**config.mk**
```make
export PLATFORM = ihp-sg13g2
export DESIGN_NAME = word_serializer
export DESIGN_NICKNAME = d
export VERILOG_FILES = /design/src/rtl/word_serializer_pkg.sv /design/src/rtl/serial_pend_reg.sv /design/src/rtl/word_serializer.sv
export SDC_FILE = /design/constraint.sdc
export NUM_CORES = 1
export LEC_CHECK = 0
export BUFFER_PORTS_ARGS = -buffer_cell sg13g2_buf_2
export CORE_MARGIN = 24
export CORE_UTILIZATION = 25
export DETAILED_ROUTE_END_ITERATION = 6
export PLACE_DENSITY = 0.5
export SLEW_MARGIN = 20
export SYNTH_ARGS = -nofsm -noshare
export SYNTH_HDL_FRONTEND = slang
export SYNTH_SLANG_ARGS = --single-unit
```
**constraint.sdc**
```tcl
create_clock -name CLK -period 1.1 [get_ports CLK]
set_clock_uncertainty 0.1 [all_clocks]
set_input_delay 0.055 -clock CLK [delete_from_list [all_inputs] [get_ports CLK]]
set_output_delay 0.055 -clock CLK [all_outputs]
set_load 0.02 [all_outputs]
```
**src/rtl/word_serializer_pkg.sv**
```systemverilog
// Shared state encodings and counter-width helpers for the word serializer.
package word_serializer_pkg;

    localparam logic [1:0] StIdle  = 2'd0;
    localparam logic [1:0] StShift = 2'd1;
    localparam logic [1:0] StGap   = 2'd2;

    function automatic int unsigned bit_cnt_w(input int unsigned width);
        return (width < 2) ? 1 : $clog2(width);
    endfunction

    function automatic int unsigned gap_cnt_w(input int unsigned gap);
        return (gap == 0) ? 1 : $clog2(gap + 1);
    endfunction

endpackage

```
**src/rtl/serial_pend_reg.sv**
```systemverilog
// One-entry holding register; a write and a read in the same cycle keep it full.
module serial_pend_reg #(
    parameter int unsigned WIDTH = 8
) (
    input  logic             CLK,
    input  logic             RESET,
    input  logic             wr_en,
    input  logic [WIDTH-1:0] wr_data,
    input  logic             rd_en,
    output logic [WIDTH-1:0] rd_data,
    output logic             full
);

    logic [WIDTH-1:0] data_q;
    logic             full_q;

    always_ff @(posedge CLK) begin
        if (RESET) begin
            full_q <= 1'b0;
        end else if (wr_en) begin
            full_q <= 1'b1;
        end else if (rd_en) begin
            full_q <= 1'b0;
        end
    end

    always_ff @(posedge CLK) begin
        if (wr_en) begin
            data_q <= wr_data;
        end
    end

    assign rd_data = data_q;
    assign full    = full_q;

endmodule

```
**src/rtl/word_serializer.sv**
```systemverilog
// Parallel-to-serial front end: shifts WIDTH-bit words out one bit per cycle with frame markers.
module word_serializer
    import word_serializer_pkg::*;
#(
    parameter int unsigned WIDTH      = 8,
    parameter bit          LSB_FIRST  = 1'b1,
    parameter int unsigned GAP        = 0,
    parameter bit          IDLE_LEVEL = 1'b0
) (
    input  logic             CLK,
    input  logic             RESET,
    input  logic [WIDTH-1:0] in_data,
    input  logic             in_valid,
    output logic             in_ready,
    output logic             O,
    output logic             O_valid,
    output logic             O_first,
    output logic             O_last,
    output logic             busy
);

    localparam int unsigned CW = bit_cnt_w(WIDTH);
    localparam int unsigned GW = gap_cnt_w(GAP);
    localparam logic [CW-1:0] CntLast = CW'(WIDTH - 1);
    localparam logic [GW-1:0] GapLast = GW'((GAP == 0) ? 0 : GAP - 1);

    logic [1:0]       state_q, state_d;
    logic [CW-1:0]    cnt_q, cnt_d;
    logic [GW-1:0]    gap_q, gap_d;
    logic [WIDTH-1:0] shreg_q, shreg_d;
    logic             o_q, o_d, o_valid_q, o_valid_d, o_first_q, o_first_d, o_last_q, o_last_d;
    logic             accept, last_bit, load_pt;
    logic             pend_wr, pend_rd, pend_full;
    logic [WIDTH-1:0] pend_data;

    serial_pend_reg #(
        .WIDTH(WIDTH)
    ) u_pend (
        .CLK    (CLK),
        .RESET  (RESET),
        .wr_en  (pend_wr),
        .wr_data(in_data),
        .rd_en  (pend_rd),
        .rd_data(pend_data),
        .full   (pend_full)
    );

    assign in_ready = !RESET && !pend_full;
    assign busy     = (state_q != StIdle) || pend_full;

    always_comb begin
        accept   = in_valid && in_ready;
        last_bit = (state_q == StShift) && (cnt_q == CntLast);
        load_pt  = (state_q == StIdle) || (last_bit && (GAP == 0)) ||
                   ((state_q == StGap) && (gap_q == GapLast));
        state_d  = state_q;
        cnt_d    = cnt_q;
        gap_d    = gap_q;
        shreg_d  = shreg_q;
        pend_rd  = 1'b0;
        // Only a word loaded straight into the shifter bypasses the pending buffer.
        pend_wr  = accept && !(load_pt && !pend_full);
        if (load_pt) begin
            cnt_d = '0;
            gap_d = '0;
            if (pend_full) begin
                pend_rd = 1'b1;
                shreg_d = pend_data;
                state_d = StShift;
            end else if (accept) begin
                shreg_d = in_data;
                state_d = StShift;
            end else begin
                state_d = StIdle;
            end
        end else if (last_bit) begin
            state_d = StGap;
            gap_d   = '0;
        end else if (state_q == StShift) begin
            cnt_d   = cnt_q + CW'(1);
            shreg_d = LSB_FIRST ? {1'b0, shreg_q[WIDTH-1:1]} : {shreg_q[WIDTH-2:0], 1'b0};
        end else if (state_q == StGap) begin
            gap_d = gap_q + GW'(1);
        end
    end

    // Outputs are registered from next state so the first bit appears one cycle after load.
    always_comb begin
        o_valid_d = (state_d == StShift);
        o_d       = o_valid_d ? (LSB_FIRST ? shreg_d[0] : shreg_d[WIDTH-1]) : IDLE_LEVEL;
        o_first_d = o_valid_d && (cnt_d == '0);
        o_last_d  = o_valid_d && (cnt_d == CntLast);
    end

    always_ff @(posedge CLK) begin
        if (RESET) begin
            state_q   <= StIdle;
            cnt_q     <= '0;
            gap_q     <= '0;
            shreg_q   <= '0;
            o_q       <= IDLE_LEVEL;
            o_valid_q <= 1'b0;
            o_first_q <= 1'b0;
            o_last_q  <= 1'b0;
        end else begin
            state_q   <= state_d;
            cnt_q     <= cnt_d;
            gap_q     <= gap_d;
            shreg_q   <= shreg_d;
            o_q       <= o_d;
            o_valid_q <= o_valid_d;
            o_first_q <= o_first_d;
            o_last_q  <= o_last_d;
        end
    end

    assign O       = o_q;
    assign O_valid = o_valid_q;
    assign O_first = o_first_q;
    assign O_last  = o_last_q;

endmodule

```
==> flow_summary.yaml, run 1 <==
synth:
  synthTopCellsByArea: "dfrbpq_1 (53%), mux2_1 (5.8%), a221oi_1 (4.7%)"
  synth_comb_area_leader: "simple AND/OR/NAND/NOR gates"
  synth_area_sq_um: 2489
  synth_top_area_share_pct: 53.14
  yosysSeqAreaShare_pct: 53.14
  synth_most_common_cell: "dfrbpq_1"
  synthMuxAreaShare_pct: 5.832
  synth_xor_xnor_area_share_pct: 1.749
  syn_area_per_cell_sq_um: 17.66
  synth_simple_gate_area_share_pct: 20.70
  ys_types: 29
  yosysWarnings: 1
  synth_common_cells: "dfrbpq_1 (27), nand2_1 (16), nand2b_1 (11), nor2_1 (11), o21ai_1 (9)"
  yosys.area.top_type: "dfrbpq_1"
  ys_seq_elements: 27
  syn_inst: 141
  synth_ff_type: "dfrbpq_1"
  synth_compound_area_share_pct: 12.38
detailed_routing:
  metal2Wirelength_mm: 2.279
  drtIter0Drc: 39
  viasPerCell: 5.054
  top_layer_used: "Metal4"
  wire_per_inst_microns: 19.70
  ant_nets: 0
  drc: 0
  wl_metal4_microns: 29
  routed_wl_mm: 4.354
  firstDrtPassIters: 4
  wl_metal3_mm: 2.044
  via_count: 1117
critical_path:
  ff2ff_setup_slack_ps: 30
  slowest_stage: "dfrbpq_2"
  slowest_delay_ps: 220
  startpoint: "state_q[1]"
  crit_path_start_kind: "flop"
  crit_buf_inv: 2
  critPathKind: "flop to flop"
  reg2reg_depth: 6
  r2r_start: "state_q[1]"
  critical_path.cell_chain: "buf_1, o21ai_1, o21ai_1, buf_1, a22oi_1, a221oi_1"
  timing.rr.end: "shreg_q[6]"
  endpoint_kind: "flop"
  arrival_ps: 1020
  worstPathMaxFanout: 7
  critPathRequiredTime_ps: 1050
  cp_top_family: "compound AO/OA/AOI/OAI gates"
clock_network:
  cts_buffers: 5
  cts-root-buf: "buf_4"
  path_clk_slew_ps: 50
  htreeDepth: 2
  clock_path_buffers: 2
  cts_sinks: 27
  cts_tree: "done"
  insertion_delay_ps: 200
finish:
  nets: 231
  diodes: 0
  layout-drive-gt1-share_pct: 19.00
  areaGrowthSynthToFinish_pct: 32.00
  fin_util_pct: 35.00
  fin_area_sq_um: 3286
status:
  status: "complete, no violations"
grt:
  antenna_found_initial: 0
  grt_pass1_wl_mm: 6.840
  track_usage_pct: 2.790
  grt_max_degree: 9
  grt_pass1_vias: 1181
  overflow: 0
place:
  io_buffers: 16
  place_area_sq_um: 2945
  gp_congestion: 0.4809
  hpwl_mm: 3.263
timing:
  timing.final.crit_share_pct: 97.60
  finalMaxSlewViolations: 0
  period_minus_slack_ps: 1074
  setup_viol: 0
  hold_viol_final: 0
  fmax_mhz: 931.5
  rsz0062_at_grt: "true"
  drv_fanout: 0
  tightest_slew_ps: 209.0
  maxSlewHeadroom_pct: 91.66
power_and_ir_drop:
  power_mw: 2.179
  p_per_area_nw_per_um2: 663.2
  vdd_drop_max_v: 0.005724
  leakagePower_nw: 394.3
die:
  fp.coreArea_sq_um: 9390
  die_height_microns: 147.8
  pin_count: 17
  floorplan.initialDensity_pct: 26.51
  rows: 25
  nWellTaps: 0
  dieArea_sq_um: 21840
  die_w_microns: 147.8
run:
  cap_violations: 0
worst_hold_path:
  hold_path.class: "input port to flop"
  holdCritStartpoint: "RESET"
  hold_end: "shreg_q[7]"
  hold_path_depth: 3
==> sequential cells by signal (all words and copies together) (netlist names) <==
name / flops
state_q: 2
O: 1
O_last: 1
O_first: 1
cnt_q: 3
shreg_q: 8
u_pend.rd_data: 8
gap_q: 1
O_valid: 1
u_pend.full: 1
==> per-stage QoR <==
stage	setup slack (ps)	hold slack, ps	std cells	TNS (ps)
floorplan	-20.04	84.19	167	-39.41
CTS	6.378	68.53	213	0
global route	-70.90	89.21	221	-934.6
finish	26.45	70.62	221	0
detailed placement	-19.87	149.4	195	-23.48
global placement	-18.88	152.1	195	-34.18
==> layout by cell type (no fill, tap or decap), types with 9 or more instances in the layout <==
cell and instances:
buf_1 22, buf_2 20, dfrbpq_1 22, dlygate4sd3_1 9
inv_1 9, nand2_1 16, nand2b_1 11, nor2_1 11
o21ai_1 9, tiehi 27
==> worst max-delay path by stage <==
| stage | cells past startpoint | to | slack (ps) |
|---|---|---|---|
| 2_1_floorplan | 5 | shreg_q[0] | -20 |
| 3_3_place_gp | 5 | shreg_q[6] | -20 |
| 3_5_place_dp | 5 | shreg_q[6] | -20 |
| 4_1_cts | 5 | shreg_q[6] | 6 |
| 5_1_grt | 5 | shreg_q[3] | -70 |
| 6_report | 6 | shreg_q[6] | 30 |
==> metal layers <==
metal,vias to the layer above,GRT usage (%)
Metal5,-,0
Metal4,0,0
Metal3,8,4.904
Metal2,467,6.407
Metal1,642,-
==> cells by family after synthesis <==
family	count (synthesis)
and+or+nand+nor	58
AOI/OAI and AO/OA	27
DFF	27
buffers and inverters	17
muxes	8
xor gates and xnor gates	3
other	1
==> what timing repair did <==
action | 4_1_cts | 5_1_grt
gates resized for setup | 3 | 4
pin swaps | 1 | 6
setup buffers | 1 | 8
hold buffers | 9 | 0
endpoints found under the hold margin | 10 | 0
endpoints found under the setup margin | 8 | 17
==> final cells by class <==
type | count | area [sq um]
repair buffers | 55 | 596.9
inverters | 8 | 43.55
tie cells | 27 | 196.0
fillers | 628 | 6104
multi-input cells | 96 | 1025
clock buffers | 7 | 87.09
clock inverters | 1 | 5.443
flip-flops and latches | 27 | 1332
==> report_power, final <==
group / switching (mW) / internal [mW]
clock: 0.220 / 0.192
sequential: 0.0354 / 1.47
combinational: 0.113 / 0.147
==> tightest hold or removal path, delay by kind of cell <==
family | cells | cell delay (ps)
compound gates | 1 | 50
buf+inv | 2 | 230
(Power assumes the default switching activity.)
==> inputs of run 2 (changes only) <==
--- a/config.mk
+++ b/config.mk
@@ -7,9 +7,10 @@
 export LEC_CHECK = 0
 export BUFFER_PORTS_ARGS = -buffer_cell sg13g2_buf_2
 export CORE_MARGIN = 24
-export CORE_UTILIZATION = 25
+export CORE_UTILIZATION = 51
+export CTS_CLUSTER_DIAMETER = 30
 export DETAILED_ROUTE_END_ITERATION = 6
-export PLACE_DENSITY = 0.5
+export PLACE_DENSITY = 0.84
 export SLEW_MARGIN = 20
 export SYNTH_ARGS = -nofsm -noshare
 export SYNTH_HDL_FRONTEND = slang
==> flow_summary.yaml, run 2 (same netlist as run 1, synthesis figures left out) <==
status:
  status: "finished with violations"
  violations: "setup timing"
detailed_routing:
  drc: 0
  via_count: 1258
  firstDrtPassIters: 4
  drtIter0Drc: 139
  viasPerCell: 5.616
  ant_nets: 0
  routed_wl_mm: 4.791
  wire_per_inst_microns: 21.39
grt:
  grt_pass1_vias: 1250
  track_usage_pct: 4.897
  grt_max_degree: 9
  antenna_found_initial: 0
  grt.metal4_usage_pct: 0.1678
  overflow: 0
  grt_use_metal3_pct: 7.119
  top_usage_layer: "Metal2"
  grt_pass1_wl_mm: 7.596
  grt_use_metal2_pct: 13.02
finish:
  regArea_sq_um: 1334
  areaGrowthSynthToFinish_pct: 32.51
  fin_util_pct: 73.75
  diodes: 0
  final_cell_mix: "tiehi (27), buf_1 (27), buf_2 (22), dfrbpq_1 (21), nand2_1 (16)"
  layout-drive-gt1-share_pct: 18.75
  fillCellCount: 188
  multiInputGateArea_sq_um: 1029
  nets: 234
place:
  hpwl_mm: 3.401
  post-place-ws_ps: -38.24
  io_buffers: 16
  gp_congestion: 0.4732
die:
  rows: 17
  die_height_microns: 117.9
  floorplan.initialDensity_pct: 55.66
  nWellTaps: 0
  die_w_microns: 117.9
  fp.coreArea_sq_um: 4473
  pin_count: 17
  dieArea_sq_um: 13890
critical_path:
  crit_path_start_kind: "flop"
  startpoint: "cnt_q[1]"
  r2r_start: "cnt_q[1]"
  cp_top_family: "compound AO/OA/AOI/OAI gates"
  slowest_stage: "dfrbpq_2"
  reg2reg_depth: 6
  slowest_delay_ps: 190
  endpoint_kind: "flop"
  worstPathMaxFanout: 6
  crit_buf_inv: 2
  critPathRequiredTime_ps: 1040
  arrival_ps: 1050
  critPathKind: "flop to flop"
  critical_path.cell_chain: "nand3_1, o21ai_1, buf_8, buf_16, a22oi_1, a221oi_1"
  cp.depth: 6
power_and_ir_drop:
  clkPwrFrac_pct: 18.1
  swShare_pct: 16.86
  seqPwrFrac_pct: 69.7
  leakagePower_nw: 95.49
  vdd_drop_max_v: 0.003172
  switchingPower_mw: 0.3666
  internal-power_mw: 1.807
  p_comb_share_pct: 12.2
  p_per_area_nw_per_um2: 659.1
timing:
  fmax_mhz: 901.7
  hold_viol_final: 0
  finalMaxSlewViolations: 0
  maxSlewHeadroom_pct: 92.01
  period_minus_slack_ps: 1109
  timing.final.crit_share_pct: 100.8
  tightest_slew_ps: 200.3
  fin_ws_ps: -9.076
  setup_viol: 1
  rsz0062_at_grt: "true"
  drv_fanout: 0
clock_network:
  clock_path_buffers: 2
  insertion_delay_ps: 190
  path_clk_slew_ps: 50
  cts_tree: "done"
  cts_buffers: 5
  cts-root-buf: "buf_4"
  htreeDepth: 2
  cts_sinks: 27
worst_hold_path:
  hold_path_depth: 3
  hold_path.class: "input port to flop"
  holdCritStartpoint: "RESET"
run:
  cap_violations: 0
[run 2: changes by cell type in the layout (fill, tap and decap cells not counted), sizes merged]
cell	before	now
dlygate4sd3	9	8
buf	53	57
[run 2: area by class of cell]
class | count | share of cell area (%)
multi-input cells | 96 | 31.19
clock buffers | 7 | 2.640
inverters | 8 | 1.320
repair buffers | 58 | 18.32
flip-flops and latches | 27 | 40.43
clock inverters | 1 | 0.1650
tie cells | 27 | 5.941
[run 2: stage by stage]
stage / cell area (sq um) / setup TNS (ps) / power (mW) / hold WS (ps) / std cells
floorplan: 2682 / -39.41 / 1.675 / 84.19 / 167
global placement: 2883 / 0 / 1.732 / 152.5 / 191
detailed placement: 2883 / -116.2 / 1.749 / 156.5 / 191
CTS: 3173 / -13.30 / 2.169 / 48.44 / 213
global route: 3299 / -1214 / 2.258 / 71.41 / 224
finish: 3299 / -9.076 / 2.174 / 67.14 / 224
[run 2: repair_timing]
| item | in CTS | in global routing |
|---|---|---|
| setup buffers | 6 | 12 |
| setup endpoints to repair | 7 | 18 |
| hold endpoints to repair | 8 | 0 |
| resized for setup | 6 | 7 |
| pin swaps | 4 | 5 |
| hold buffers | 8 | 0 |
| cloned | 0 | 0 |
[run 2: final timing paths]
| path | to | slack (ps) |
|---|---|---|
| worst max-delay path | shreg_q[2] | -9 |
| worst min-delay path | shreg_q[7] | 70 |
| worst max register to register | shreg_q[2] | -9 |
| worst min register to register | gap_q | 210 |
[run 2: worst reg2reg max path, stage by stage (launching register included)]
cell and delay [ps]:
dfrbpq_2 190, nand3_1 110, o21ai_1 150, buf_8 120, buf_16 70, a22oi_1 70, a221oi_1 150
[run 2: power by group through the flow]
stage / Sequential, mW / Combinational (mW) / Clock [mW]
5_1_grt: 1.52 / 0.291 / 0.444
2_1_floorplan: 1.52 / 0.156 / 0
6_report: 1.52 / 0.265 / 0.394
4_1_cts: 1.52 / 0.245 / 0.409
3_5_place_dp: 1.53 / 0.217 / 0
3_3_place_gp: 1.52 / 0.207 / 0
[run 2: routing by layer]
metal   vias to the layer above  wire length [microns]
Metal5                        -                      0
Metal4                        0                    218
Metal3                       45                   1905
Metal2                      567                   2667
Metal1                      646                      -
==> inputs of run 3 (changes only) <==
==> constraint.sdc (replaced) <==
create_clock -name CLK -period 1.1 [get_ports CLK]
set_clock_uncertainty 0.1 [all_clocks]
set_input_delay 0.11 -clock CLK [delete_from_list [all_inputs] [get_ports CLK]]
set_output_delay 0.11 -clock CLK [all_outputs]
set_load 0.02 [all_outputs]
==> flow_summary.yaml, run 3 (same netlist as run 1, synthesis figures left out) <==
detailed_routing:
  drtIter0Drc: 110
  via_count: 1158
  firstDrtPassIters: 4
  wl_metal3_mm: 1.817
  wl_metal4_microns: 173
  drc: 0
  metal2Wirelength_mm: 2.527
  viasPerCell: 5.411
  wire_per_inst_microns: 21.12
  routed_wl_mm: 4.519
  ant_nets: 0
place:
  dp.cells: 191
  post-place-ws_ps: -30.05
  gp_congestion: 0.4732
  io_buffers: 16
  hpwl_mm: 3.265
die:
  floorplan.initialDensity_pct: 55.66
  rows: 17
  die_height_microns: 117.9
  nWellTaps: 0
  fp.coreArea_sq_um: 4473
  die_w_microns: 117.9
  pin_count: 17
  dieArea_sq_um: 13890
finish:
  layout_commonest_cell: "tiehi"
  finalNonFillerCells: 214
  nets: 224
  fillCellCount: 203
  layout-drive-gt1-share_pct: 19.63
  diodes: 0
  multiInputGateArea_sq_um: 1023
  areaGrowthSynthToFinish_pct: 28.57
  regArea_sq_um: 1334
  final_cell_mix: "tiehi (27), buf_2 (22), dfrbpq_1 (21), buf_1 (20), nand2_1 (16)"
status:
  status: "finished with violations"
  violations: "setup timing"
clock_network:
  cts-root-buf: "buf_4"
  cts_sinks: 27
  cts_tree: "done"
  insertion_delay_ps: 200
  htreeDepth: 2
  path_clk_slew_ps: 50
  cts_buffers: 5
  clock_path_buffers: 2
grt:
  grt_pass1_wl_mm: 7.056
  track_usage_pct: 4.575
  overflow: 0
  grt_pass1_vias: 1164
  antenna_found_initial: 0
  grt_max_degree: 9
timing:
  setup_viol: 4
  timing.final.crit_share_pct: 102.8
  hold_viol_final: 0
  finalMaxSlewViolations: 0
  drv_fanout: 0
  maxSlewHeadroom_pct: 89.32
  period_minus_slack_ps: 1131
  rsz0062_at_grt: "true"
  tns_ps: -75.03
  fin_ws_ps: -30.65
  fmax_mhz: 884.4
  tightest_slew_ps: 267.8
worst_hold_path:
  hold_path.class: "input port to flop"
critical_path:
  critPathKind: "flop to flop"
  arrival_ps: 1100
  crit_path_start_kind: "flop"
  critical_path.cell_chain: "nand3_1, o21ai_1, buf_8, buf_8, and4_1, nor4_2"
  worstPathMaxFanout: 4
  endpoint_kind: "flop"
  cp_common_cell: "buf_8"
  critPathRequiredTime_ps: 1070
  slowest_delay_ps: 190
  slowest_stage: "dfrbpq_2"
power_and_ir_drop:
  swShare_pct: 16.63
  leakagePower_nw: 99.18
  vdd_drop_max_v: 0.004583
  seqPwrFrac_pct: 70.0
  switchingPower_mw: 0.3595
  p_comb_share_pct: 11.7
  p_per_area_nw_per_um2: 675.4
  internal-power_mw: 1.802
  clkPwrFrac_pct: 18.2
run:
  cap_violations: 0
[run 3: cell count changes in the layout (fill, tap and decap cells not counted)]
cell | previous run | this run
buf_8 | 2 | 3
buf_1 | 27 | 20
a21oi_1 | 0 | 1
a21oi_2 | 1 | 0
dlygate4sd3_1 | 8 | 4
[run 3: worst paths after layout]
kind                    from                end  slack [ps]  depth (start not counted)
hold / removal    in_data[1]  u_pend.rd_data[1]          10                          2
setup / recovery    cnt_q[2]                  O         -30                          6
setup reg to reg    cnt_q[2]                  O         -30                          6
hold reg to reg        gap_q              gap_q         210                          2
[run 3: layout make-up]
| class | count | area share (%) |
|---|---|---|
| clock inverter | 1 | 0.1701 |
| clock buffer | 7 | 2.721 |
| multi-input combinational | 96 | 31.97 |
| tie | 27 | 6.122 |
| sequential | 27 | 41.67 |
| timing repair buffer | 48 | 15.99 |
| inverter | 8 | 1.361 |
[run 3: timing repair]
action | CTS | global route
resized for setup | 4 | 10
setup endpoints to repair | 6 | 18
gates cloned | 0 | 0
hold buffers | 0 | 4
endpoints found under the hold margin | 0 | 4
setup buffers | 6 | 5
pin swaps | 3 | 7
[run 3: per-layer routing]
metal   share of wire, %  global-route usage, %  vias to the layer above
Metal3                40                  6.194                       24
Metal4               3.8                      0                        0
Metal2                56                  12.92                      506
Metal5                 0                      0                        -
Metal1                 -                      -                      628
[run 3: through the flow]
step,cell area [sq um],total power [mW],hold WS [ps],util [%]
4_1_cts,3039,2.143,2.921,67.95
6_report,3201,2.162,13.63,71.56
3_5_place_dp,2883,1.745,202.3,64.46
3_3_place_gp,2883,1.732,192.6,64.46
2_1_floorplan,2682,1.675,139.2,-
5_1_grt,3201,2.242,0.001249,71.56
[run 3: worst max-delay path, delay by kind of cell, from the launching register on]
family	cells	cell delay [ps]
compound gates	1	170
buf+inv	2	200
flops	1	190
simple gates	3	340
[run 3: power groups by stage]
| stage | combinational, mW | clock, mW | sequential, mW |
|---|---|---|---|
| final | 0.254 | 0.394 | 1.51 |
| after floorplan | 0.156 | 0 | 1.52 |
| after CTS | 0.222 | 0.407 | 1.51 |
| after global routing | 0.277 | 0.444 | 1.52 |
| after detailed placement | 0.214 | 0 | 1.53 |
| after global placement | 0.207 | 0 | 1.52 |
